## src/rtl/y86_seq_ctrl_pkg.sv

```systemverilog
// Shared definitions for the Y86 SEQ stage sequencer.
// Optional single-step mode is controlled by the Y86_SINGLE_STEP_EN macro.
package y86_seq_ctrl_pkg;

    // Instruction codes
    localparam logic [3:0] I_HALT   = 4'h0;
    localparam logic [3:0] I_NOP    = 4'h1;
    localparam logic [3:0] I_RRMOVL = 4'h2;
    localparam logic [3:0] I_IRMOVL = 4'h3;
    localparam logic [3:0] I_RMMOVL = 4'h4;
    localparam logic [3:0] I_MRMOVL = 4'h5;
    localparam logic [3:0] I_OPL    = 4'h6;
    localparam logic [3:0] I_JXX    = 4'h7;
    localparam logic [3:0] I_CALL   = 4'h8;
    localparam logic [3:0] I_RET    = 4'h9;
    localparam logic [3:0] I_PUSHL  = 4'hA;
    localparam logic [3:0] I_POPL   = 4'hB;

    // Processor status
    typedef enum logic [1:0] {
        STAT_AOK = 2'd0,
        STAT_HLT = 2'd1,
        STAT_ADR = 2'd2,
        STAT_INS = 2'd3
    } stat_t;

    // Sequencer states
    typedef enum logic [2:0] {
        S_FETCH     = 3'd0,
        S_DECODE    = 3'd1,
        S_EXECUTE   = 3'd2,
        S_MEMORY    = 3'd3,
        S_WRITEBACK = 3'd4,
        S_PCUPDATE  = 3'd5,
`ifdef Y86_SINGLE_STEP_EN
        S_STOP      = 3'd6,
        S_STEPWAIT  = 3'd7
`else
        S_STOP      = 3'd6
`endif
    } state_t;

    // Stage enable bit positions
    localparam int unsigned STAGE_W   = 6;
    localparam int unsigned STG_FETCH = 0;
    localparam int unsigned STG_DEC   = 1;
    localparam int unsigned STG_EX    = 2;
    localparam int unsigned STG_MEM   = 3;
    localparam int unsigned STG_WB    = 4;
    localparam int unsigned STG_PCUPD = 5;

    // Instructions that touch data memory
    function automatic logic needs_mem(input logic [3:0] icode);
        return (icode == I_RMMOVL) || (icode == I_MRMOVL) || (icode == I_CALL) ||
               (icode == I_RET)    || (icode == I_PUSHL)  || (icode == I_POPL);
    endfunction

    // Instructions that write the register file without a memory access
    function automatic logic needs_wb_only(input logic [3:0] icode);
        return (icode == I_RRMOVL) || (icode == I_IRMOVL) || (icode == I_OPL);
    endfunction

endpackage

```

## src/rtl/y86_pc_sel.sv

```systemverilog
// Combinational next-PC selection for the PCUPDATE stage.
module y86_pc_sel
    import y86_seq_ctrl_pkg::*;
#(
    parameter int unsigned PC_W = 32
) (
    input  logic [3:0]      icode,
    input  logic            cnd,
    input  logic [PC_W-1:0] valp,
    input  logic [PC_W-1:0] valc,
    input  logic [PC_W-1:0] valm,
    output logic [PC_W-1:0] next_pc
);

    // Taken jump and call go to the constant, ret to the popped address
    always_comb begin
        next_pc = valp;
        if ((icode == I_JXX && cnd) || icode == I_CALL) begin
            next_pc = valc;
        end else if (icode == I_RET) begin
            next_pc = valm;
        end
    end

endmodule

```

## src/rtl/y86_seq_ctrl.sv

```systemverilog
// Multi-cycle stage sequencer for the Y86 SEQ core; owns PC and status.
// Define Y86_SINGLE_STEP_EN to hold each new fetch until a step_i pulse.
module y86_seq_ctrl
    import y86_seq_ctrl_pkg::*;
#(
    parameter int unsigned    PC_W     = 32,
    parameter logic [PC_W-1:0] RESET_PC = '0
) (
    input  logic               clk,
    input  logic               rst,
    input  logic [3:0]         icode_i,
    input  logic               cnd_i,
    input  logic [PC_W-1:0]    valP_i,
    input  logic [PC_W-1:0]    valC_i,
    input  logic [PC_W-1:0]    valM_i,
    input  logic               mem_ack_i,
    input  logic               mem_err_i,
    input  logic               step_i,
    output logic               mem_req_o,
    output logic               mem_ifetch_o,
    output logic [STAGE_W-1:0] stage_en_o,
    output logic [PC_W-1:0]    pc_o,
    output logic [1:0]         stat_o,
    output logic               halted_o
);

    state_t          state, state_nxt;
    stat_t           stat, stat_nxt;
    logic [PC_W-1:0] pc, pc_nxt, pc_sel;
    logic            run;

`ifndef Y86_SINGLE_STEP_EN
    logic step_unused;
    assign step_unused = step_i;
`endif

    y86_pc_sel #(.PC_W(PC_W)) u_pc_sel (
        .icode   (icode_i),
        .cnd     (cnd_i),
        .valp    (valP_i),
        .valc    (valC_i),
        .valm    (valM_i),
        .next_pc (pc_sel)
    );

    // State, PC and status registers; run gates the first fetch until after reset
    always_ff @(posedge clk) begin
        if (rst) begin
            state <= S_FETCH;
            pc    <= RESET_PC;
            stat  <= STAT_AOK;
            run   <= 1'b0;
        end else begin
            state <= state_nxt;
            pc    <= pc_nxt;
            stat  <= stat_nxt;
            run   <= 1'b1;
        end
    end

    // Next-state, next-PC/status and per-state memory/stage outputs
    always_comb begin
        state_nxt    = state;
        pc_nxt       = pc;
        stat_nxt     = stat;
        mem_req_o    = 1'b0;
        mem_ifetch_o = 1'b0;
        stage_en_o   = '0;
        case (state)
            S_FETCH: begin
                if (run) begin
                    mem_req_o    = 1'b1;
                    mem_ifetch_o = 1'b1;
                    if (mem_ack_i) begin
                        stage_en_o[STG_FETCH] = 1'b1;
                        if (mem_err_i) begin
                            stat_nxt  = STAT_ADR;
                            state_nxt = S_STOP;
                        end else begin
                            state_nxt = S_DECODE;
                        end
                    end
                end
            end
            S_DECODE: begin
                stage_en_o[STG_DEC] = 1'b1;
                if (icode_i > I_POPL) begin
                    stat_nxt  = STAT_INS;
                    state_nxt = S_STOP;
                end else if (icode_i == I_HALT) begin
                    stat_nxt  = STAT_HLT;
                    state_nxt = S_STOP;
                end else begin
                    state_nxt = S_EXECUTE;
                end
            end
            S_EXECUTE: begin
                stage_en_o[STG_EX] = 1'b1;
                if (needs_mem(icode_i)) begin
                    state_nxt = S_MEMORY;
                end else if (needs_wb_only(icode_i)) begin
                    state_nxt = S_WRITEBACK;
                end else begin
                    state_nxt = S_PCUPDATE;
                end
            end
            S_MEMORY: begin
                mem_req_o = 1'b1;
                if (mem_ack_i) begin
                    stage_en_o[STG_MEM] = 1'b1;
                    if (mem_err_i) begin
                        stat_nxt  = STAT_ADR;
                        state_nxt = S_STOP;
                    end else if (icode_i == I_RMMOVL) begin
                        state_nxt = S_PCUPDATE;
                    end else begin
                        state_nxt = S_WRITEBACK;
                    end
                end
            end
            S_WRITEBACK: begin
                stage_en_o[STG_WB] = 1'b1;
                state_nxt          = S_PCUPDATE;
            end
            S_PCUPDATE: begin
                stage_en_o[STG_PCUPD] = 1'b1;
                pc_nxt                = pc_sel;
`ifdef Y86_SINGLE_STEP_EN
                state_nxt             = S_STEPWAIT;
`else
                state_nxt             = S_FETCH;
`endif
            end
`ifdef Y86_SINGLE_STEP_EN
            S_STEPWAIT: begin
                if (step_i) begin
                    state_nxt = S_FETCH;
                end
            end
`endif
            S_STOP: begin
                state_nxt = S_STOP;
            end
            default: begin
                state_nxt = S_FETCH;
            end
        endcase
    end

    assign pc_o     = pc;
    assign stat_o   = stat;
    assign halted_o = (state == S_STOP);

endmodule

```

## config.mk

```make
export PLATFORM = asap7
export DESIGN_NAME = y86_seq_ctrl
export DESIGN_NICKNAME = d
export VERILOG_FILES = /design/src/rtl/y86_seq_ctrl_pkg.sv /design/src/rtl/y86_pc_sel.sv /design/src/rtl/y86_seq_ctrl.sv
export SDC_FILE = /design/constraint.sdc
export NUM_CORES = 1
export LEC_CHECK = 0
export ABC_AREA = 1
export BUFFER_PORTS_ARGS = -buffer_cell BUFx2_ASAP7_75t_R
export CORE_MARGIN = 1
export CORE_UTILIZATION = 30
export CORNER = TC
export CTS_CLUSTER_SIZE = 16
export DETAILED_ROUTE_END_ITERATION = 12
export PLACE_DENSITY_LB_ADDON = 0.25
export SYNTH_ARGS = -nofsm -noshare
export SYNTH_HDL_FRONTEND = slang
export SYNTH_SLANG_ARGS = --single-unit
```

## constraint.sdc

```tcl
# times in ps, capacitances in fF
create_clock -name clk -period 310 [get_ports clk]
set_clock_uncertainty 10 [all_clocks]
set_input_delay 77.5 -clock clk [delete_from_list [all_inputs] [get_ports clk]]
set_output_delay 77.5 -clock clk [all_outputs]
set_load 2 [all_outputs]
```

==> metrics, run 1 <==
status=finished, violations left; violated checks=setup timing; IO buf count=147; M2 wire length=419 µm; Syn Area/Cell=0.105 µm²; Setup CP Type=reg -> out; crit-path max cell delay=82 ps; Die X=14.5 µm; Int Power=0.386 mW; total negative slack=-9.25 ps; Synth top area share=23.5%; DRC=0; Worst Path Arrival=228 ps; Area growth syn-to-layout=34.0%; die area=211 µm²; Net count, final=711; Finished Layout Cells=697; Cell Rows=46; switching share of power=39.8%; hold-fix buffers at CTS=0; vias post-DR=4,054; PnR Total Power=0.641 mW; startpoint types=flip-flop; Hold Fails Final Rpt=0; Antenna diodes=0; crit-path max FO=6; Sequential Power Share=29.7%; Slew Viols, Final=0; pre-CTS WS=18.5 ps; M3 Wirelength=531 µm; syn nets=556; Die Ht=14.5 µm; Yosys top cell by area=DFFHQNx1; drt via density=5.82; final wirelength=1.16 mm; Mapped Area=47.1 µm²; CTS tree=built; unrepaired setup endpoints after global routing=true; HPWL after DPL=901 µm; Peak VDD IR=2.44 mV; vias in the first global route=4,213; post-layout min period=315 ps; Ys Warns=1; combinational power share=57.3%; wire per inst=1.67 µm; GRT Total Usage=6.81%; Worst Setup End Kind=output port; register area share after synthesis=23.5%; drt pass-1 iters=3; slew at the pin closest to its max-slew limit=130 ps; crit path max-delay cell type=DFFHQNx2; Placeable Area=155 µm²; H-tree depth=2; cell area power density=10,200 nW/µm²; Initial Utilization=30.4%; Post-Syn Instances=450; largest net degree at the start of global routing=51; clock network fraction of total power=13.0%; worst hold-check path type=in -> reg; Placed Instances=669; Clock Pin Slew Worst Setup and Hold Paths=23 ps; GP Congestion=0.551; CP cell instances=NAND2x2 > NOR2x1 > AO21x1 > BUFx3; Synth Register Bits=38; Leakage Power=57.1 nW; DR WL M4=110 µm; fin crit share=102%; final setup fails=3; top post-synthesis cells by area=DFFHQNx1, AOI21x1, NAND2x1; maxcap violations=0; initial DRC count=53; Switch Pwr=0.255 mW; cts bufs inserted=5; Worst Path Required=223 ps; Worst slew margin=59.3%; Ports=149; share of layout cells above drive strength 1=34.2%; worst skew pair latency=56 ps; Root Buffer=BUFx4; synth unique cells=19; Fmax achieved=3170 MHz; clock buffer depth=2; setup ws final=-5.31 ps; total gr overflow=0; CTS sink cnt=38; Routed Antenna Nets=0; Fill cells=835; first-pass GRT wire length=1.87 mm
[registers in the layout, summed over array words and instances, names as in the netlist]
| signal | cells |
|---|---|
| stat_o | 2 |
| pc_o | 32 |
| state | 3 |
| run | 1 |
[final timing paths]
path | to | from | slack, ps | cells past startpoint
worst min register to register | stat_o[1] | stat_o[1] | 54 | 3
worst max register to register | pc_o[8] | state[0] | 26 | 6
worst min-delay path | pc_o[19] | valC_i[19] | 32 | 3
worst max-delay path | mem_req_o | state[0] | -5 | 4
[kinds of logic after synthesis]
| group | count (synthesis) | synth area share, % |
|---|---|---|
| flip-flops | 38 | 23.5 |
| AND/OR/NAND/NOR | 137 | 25.9 |
| buffers and inverters | 120 | 14.2 |
| AO/OA/AOI/OAI | 155 | 36.4 |
[critical path: cells and delay by family, from the launching register on]
kind | cells | cell delay (ps)
buffers and inverters | 1 | 20
AOI/OAI and AO/OA | 1 | 27
and+or+nand+nor | 2 | 42
DFF | 1 | 82
[layer usage]
metal  vias to the layer above  global-route usage, %
M1                        1734                      -
M2                        2009                   13.4
M3                         216                   13.0
M4                          93                   3.06
M5                           2                   3.95
M6                           0                      0
M7                           -                      0
[metrics by stage]
| step | hold slack (ps) | util [%] | instance area, µm² |
|---|---|---|---|
| 6_report | 32.3 | 40.7 | 63.1 |
| 4_1_cts | 30.0 | 39.9 | 61.8 |
| 3_5_place_dp | 54.2 | 38.5 | 59.6 |
| 3_3_place_gp | 53.5 | 38.5 | 59.6 |
| 2_1_floorplan | 54.4 | - | 47.1 |
| 5_1_grt | 28.4 | 40.7 | 63.1 |
[repair_timing]
action / 4_1_cts / 5_1_grt
setup buffers: 10 / 11
pin swaps: 4 / 7
resized for setup: 14 / 13
endpoints found under the setup margin: 9 / 9
[cell type report]
class                   instances  area (µm²)  area share, %
multi-input cells             292        29.8           47.3
repair buffers                182        15.0           23.8
flip-flops and latches         38        11.1           17.6
inverters                      86        3.83           6.08
well taps                      92        2.68           4.25
clock buffers                   7       0.656           1.04
[layout by cell type, fill, tap and decap left out, drive strengths merged]
cell / count
OR3: 32
AO21: 35
NOR2: 18
AND3: 3
AOI21: 73
OAI22: 3
NOR3: 1
DFFHQN: 38
INV: 86
NAND3: 1
NAND2: 77
OAI21: 44
BUF: 189
AND4: 1
AND2: 4
[Yosys cell counts (all sizes together)]
cell     n
BUF     34
AND2     4
DFFHQN  38
NAND2   77
AOI21   73
NAND3    1
OAI22    3
OR3     32
NOR2    18
AND4     1
NOR3     1
AO21    35
OAI21   44
AND3     3
INV     86
[power by group through the flow]
stage | registers (mW) | logic [mW] | clock network, mW
2_1_floorplan | 0.187 | 0.224 | 0
3_3_place_gp | 0.193 | 0.283 | 0
3_5_place_dp | 0.194 | 0.286 | 0
4_1_cts | 0.188 | 0.325 | 0.0871
5_1_grt | 0.191 | 0.385 | 0.0915
6_report | 0.190 | 0.367 | 0.0835
No activity file was read; power rests on OpenSTA's default activity.
==> inputs of run 2 (changes only) <==
--- a/config.mk
+++ b/config.mk
@@ -14,2 +14,3 @@
 export DETAILED_ROUTE_END_ITERATION = 12
+export MAX_ROUTING_LAYER = M5
 export PLACE_DENSITY_LB_ADDON = 0.25
==> constraint.sdc (replaced) <==
# times in ps, capacitances in fF
create_clock -name clk -period 310 [get_ports clk]
set_clock_uncertainty 10 [all_clocks]
set_input_delay 0 -clock clk [delete_from_list [all_inputs] [get_ports clk]]
set_output_delay 0 -clock clk [all_outputs]
set_load 2 [all_outputs]
==> run 2 against run 1 <==
The run ends with hold timing unresolved; critical path depth grew 2; clock power grew 27%; non-clock buffer count grew 146; sequential cell count unchanged; sequential power barely moved; fmax up 9.3%; die area did not move; worst setup slack better by 27 ps; hold slack worse by 34 ps; core utilization rose by 5.8 points; design area up 14%; via count up 16%.
==> metrics, run 2 (same netlist as run 1, synthesis figures left out) <==
worst skew pair latency=56 ps (about the same); clock buffer depth=2 (unchanged); drt pass-1 iters=3 (unchanged); cell count of the worst reg-to-reg path=6 (unchanged); Worst Setup End Kind=flip-flop (was output port); CTS tree=built (unchanged); IO buf count=147 (unchanged); Placeable Area=155 µm² (unchanged); HP Start=icode_i[0] (was valC_i[19]); cell area power density=8560 nW/µm² (was 10,200 nW/µm²); Die X=14.5 µm (unchanged); first-pass GRT wire length=2.05 mm (was 1.87 mm); Placed Instances=664 (was 669); Area growth syn-to-layout=53.0% (was 34.0%); Clock Pin Slew Worst Setup and Hold Paths=22 ps (was 23 ps); share of layout cells above drive strength 1=45.5% (was 34.2%); Antenna diodes=0 (unchanged); crit-path max FO=50 (was 6); violated checks=hold timing (was setup timing); GP Congestion=0.602 (was 0.551); HPWL after DPL=868 µm (was 901 µm); Net count, final=857 (was 711); Setup CP Type=reg -> reg (was reg -> out); drt via density=5.59 (was 5.82); Fill cells=855 (was 835); wire per inst=1.46 µm (was 1.67 µm); CTS sink cnt=38 (unchanged); worst r2r src=state[1] (was state[0]); most common cell after layout, fill and taps aside=BUFx2 (unchanged); Ports=149 (unchanged); hold endpoint=stat_o[1] (was pc_o[19]); startpoint types=flip-flop (unchanged); fin area=72.1 µm² (was 63.1 µm²); vias post-DR=4,712 (was 4,054); Peak VDD IR=2.73 mV (was 2.44 mV); die area=211 µm² (unchanged); pre-CTS WS=62.7 ps (was 18.5 ps); max reg flops=32 (unchanged); slew at the pin closest to its max-slew limit=161 ps (was 130 ps); Die Ht=14.5 µm (unchanged); Fmax achieved=3470 MHz (was 3170 MHz); final wirelength=1.23 mm (was 1.16 mm); PnR Total Power=0.617 mW (was 0.641 mW); Switch Pwr=0.244 mW (was 0.255 mW); Cell Rows=46 (unchanged); crit-path max cell delay=90 ps (was 82 ps); combinational power share=52.4% (was 57.3%); Sequential Power Share=30.4% (was 29.7%); total gr overflow=0 (unchanged); most frequent cells in the layout=BUFx2, INVx1, NAND2x1, AOI21x1, OAI21x1 (unchanged); switching share of power=39.5% (was 39.8%); Root Buffer=BUFx4 (unchanged); reg2reg end=pc_o[21] (was pc_o[8]); maxcap violations=0 (unchanged); status=finished, violations left (unchanged); hold depth=6 (was 3); Routed Antenna Nets=0 (unchanged); DRC=0 (unchanged); final setup fails=0 (was 3); Finished Layout Cells=843 (was 697); Initial Utilization=30.4% (unchanged); total negative slack=0 ps (was -9.25 ps); unrepaired setup endpoints after global routing=false (was true); Worst Path Required=347 ps (was 223 ps); post-layout min period=288 ps (was 315 ps); Hold Slack=-1.49 ps (was 32.3 ps); Slew Viols, Final=0 (unchanged); crit path max-delay cell type=DFFHQNx1 (was DFFHQNx2); cts bufs inserted=5 (unchanged); R2R Setup Slk=22 ps (was 26 ps); setup ws final=21.6 ps (was -5.31 ps); vias in the first global route=4,836 (was 4,213); Worst slew margin=49.7% (was 59.3%); largest net degree at the start of global routing=66 (was 51); worst hold-check path type=in -> reg (unchanged); fin crit share=93.0% (was 102%); Leakage Power=65.8 nW (was 57.1 nW); Final Util=46.5% (was 40.7%); initial DRC count=45 (was 53); H-tree depth=2 (unchanged); Hold Fails Final Rpt=3 (was 0); Int Power=0.373 mW (was 0.386 mW); clock network fraction of total power=17.2% (was 13.0%); GRT Total Usage=9.46% (was 6.81%); CP cell instances=NAND2x1 > BUFx10 > AOI21x1 > BUFx2 > AOI21x1 > BUFx2 (was NAND2x2 > NOR2x1 > AO21x1 > BUFx3); post-CTS repair timing setup buffer count=0 (was 10); Worst Path Arrival=326 ps (was 228 ps); Post-DP Area=58.6 µm² (was 59.6 µm²)
==> run 2: cell count changes in the layout (fill, tap and decap cells not counted), moves of 2 or more <==
| cell | previous run | this run |
|---|---|---|
| BUFx2 | 142 | 319 |
| BUFx3 | 28 | 6 |
| BUFx6f | 13 | 2 |
| BUFx10 | 0 | 3 |
| INVx1 | 81 | 84 |
| INVx2 | 5 | 2 |
| NAND2x1 | 74 | 77 |
| NAND2x2 | 3 | 0 |
| DFFHQNx1 | 36 | 38 |
| DFFHQNx2 | 2 | 0 |
| NOR2x1 | 15 | 17 |
| NOR2x2 | 3 | 1 |
==> run 2: cell type report <==
| type | count | area (µm²) | area share, % |
|---|---|---|---|
| Clock buffer | 7 | 0.919 | 1.27 |
| Multi-Input combinational cell | 292 | 29.3 | 40.7 |
| Sequential cell | 38 | 11.1 | 15.4 |
| Inverter | 86 | 3.79 | 5.26 |
| Timing Repair Buffer | 328 | 24.3 | 33.7 |
| Tap cell | 92 | 2.68 | 3.72 |
==> run 2: critical path, delay by kind of cell (launching register included) <==
| kind | cells | cell delay (ps) |
|---|---|---|
| compound gates | 2 | 30 |
| buf+inv | 3 | 88 |
| flops | 1 | 90 |
| simple gates | 1 | 40 |
==> run 2: worst max path at each step <==
stage / slack (ps) / cells after the start / to / startpoint
2_1_floorplan: 81 / 7 / pc_o[10] / state[2]
3_3_place_gp: 66 / 4 / pc_o[31] / state[1]
4_1_cts: 28 / 4 / stage_en_o[5] / state[1]
3_5_place_dp: 63 / 6 / state[1] / state[1]
5_1_grt: 10 / 6 / pc_o[20] / state[1]
6_report: 22 / 6 / pc_o[21] / state[1]
==> run 2: power by group through the flow <==
stage	registers (mW)	clock network (mW)	logic, mW
2_1_floorplan	0.187	0	0.224
4_1_cts	0.187	0.108	0.316
3_5_place_dp	0.194	0	0.278
6_report	0.187	0.106	0.323
5_1_grt	0.188	0.113	0.341
3_3_place_gp	0.194	0	0.275
==> run 2: per-layer routing <==
layer	wire length, µm	up-vias	global-route usage [%]	part of all wire (%)
M1	-	2027	-	-
M2	455	2387	14.4	37
M3	620	213	15.6	50
M4	82	85	2.20	6.7
M5	74	0	3.00	6.0
M6	0	0	-	0
M7	0	-	-	0
==> run 2: repair_timing <==
item	CTS	global route
gates resized for setup	0	0
hold buffers	136	36
endpoints found under the hold margin	37	32
endpoints found under the setup margin	0	0
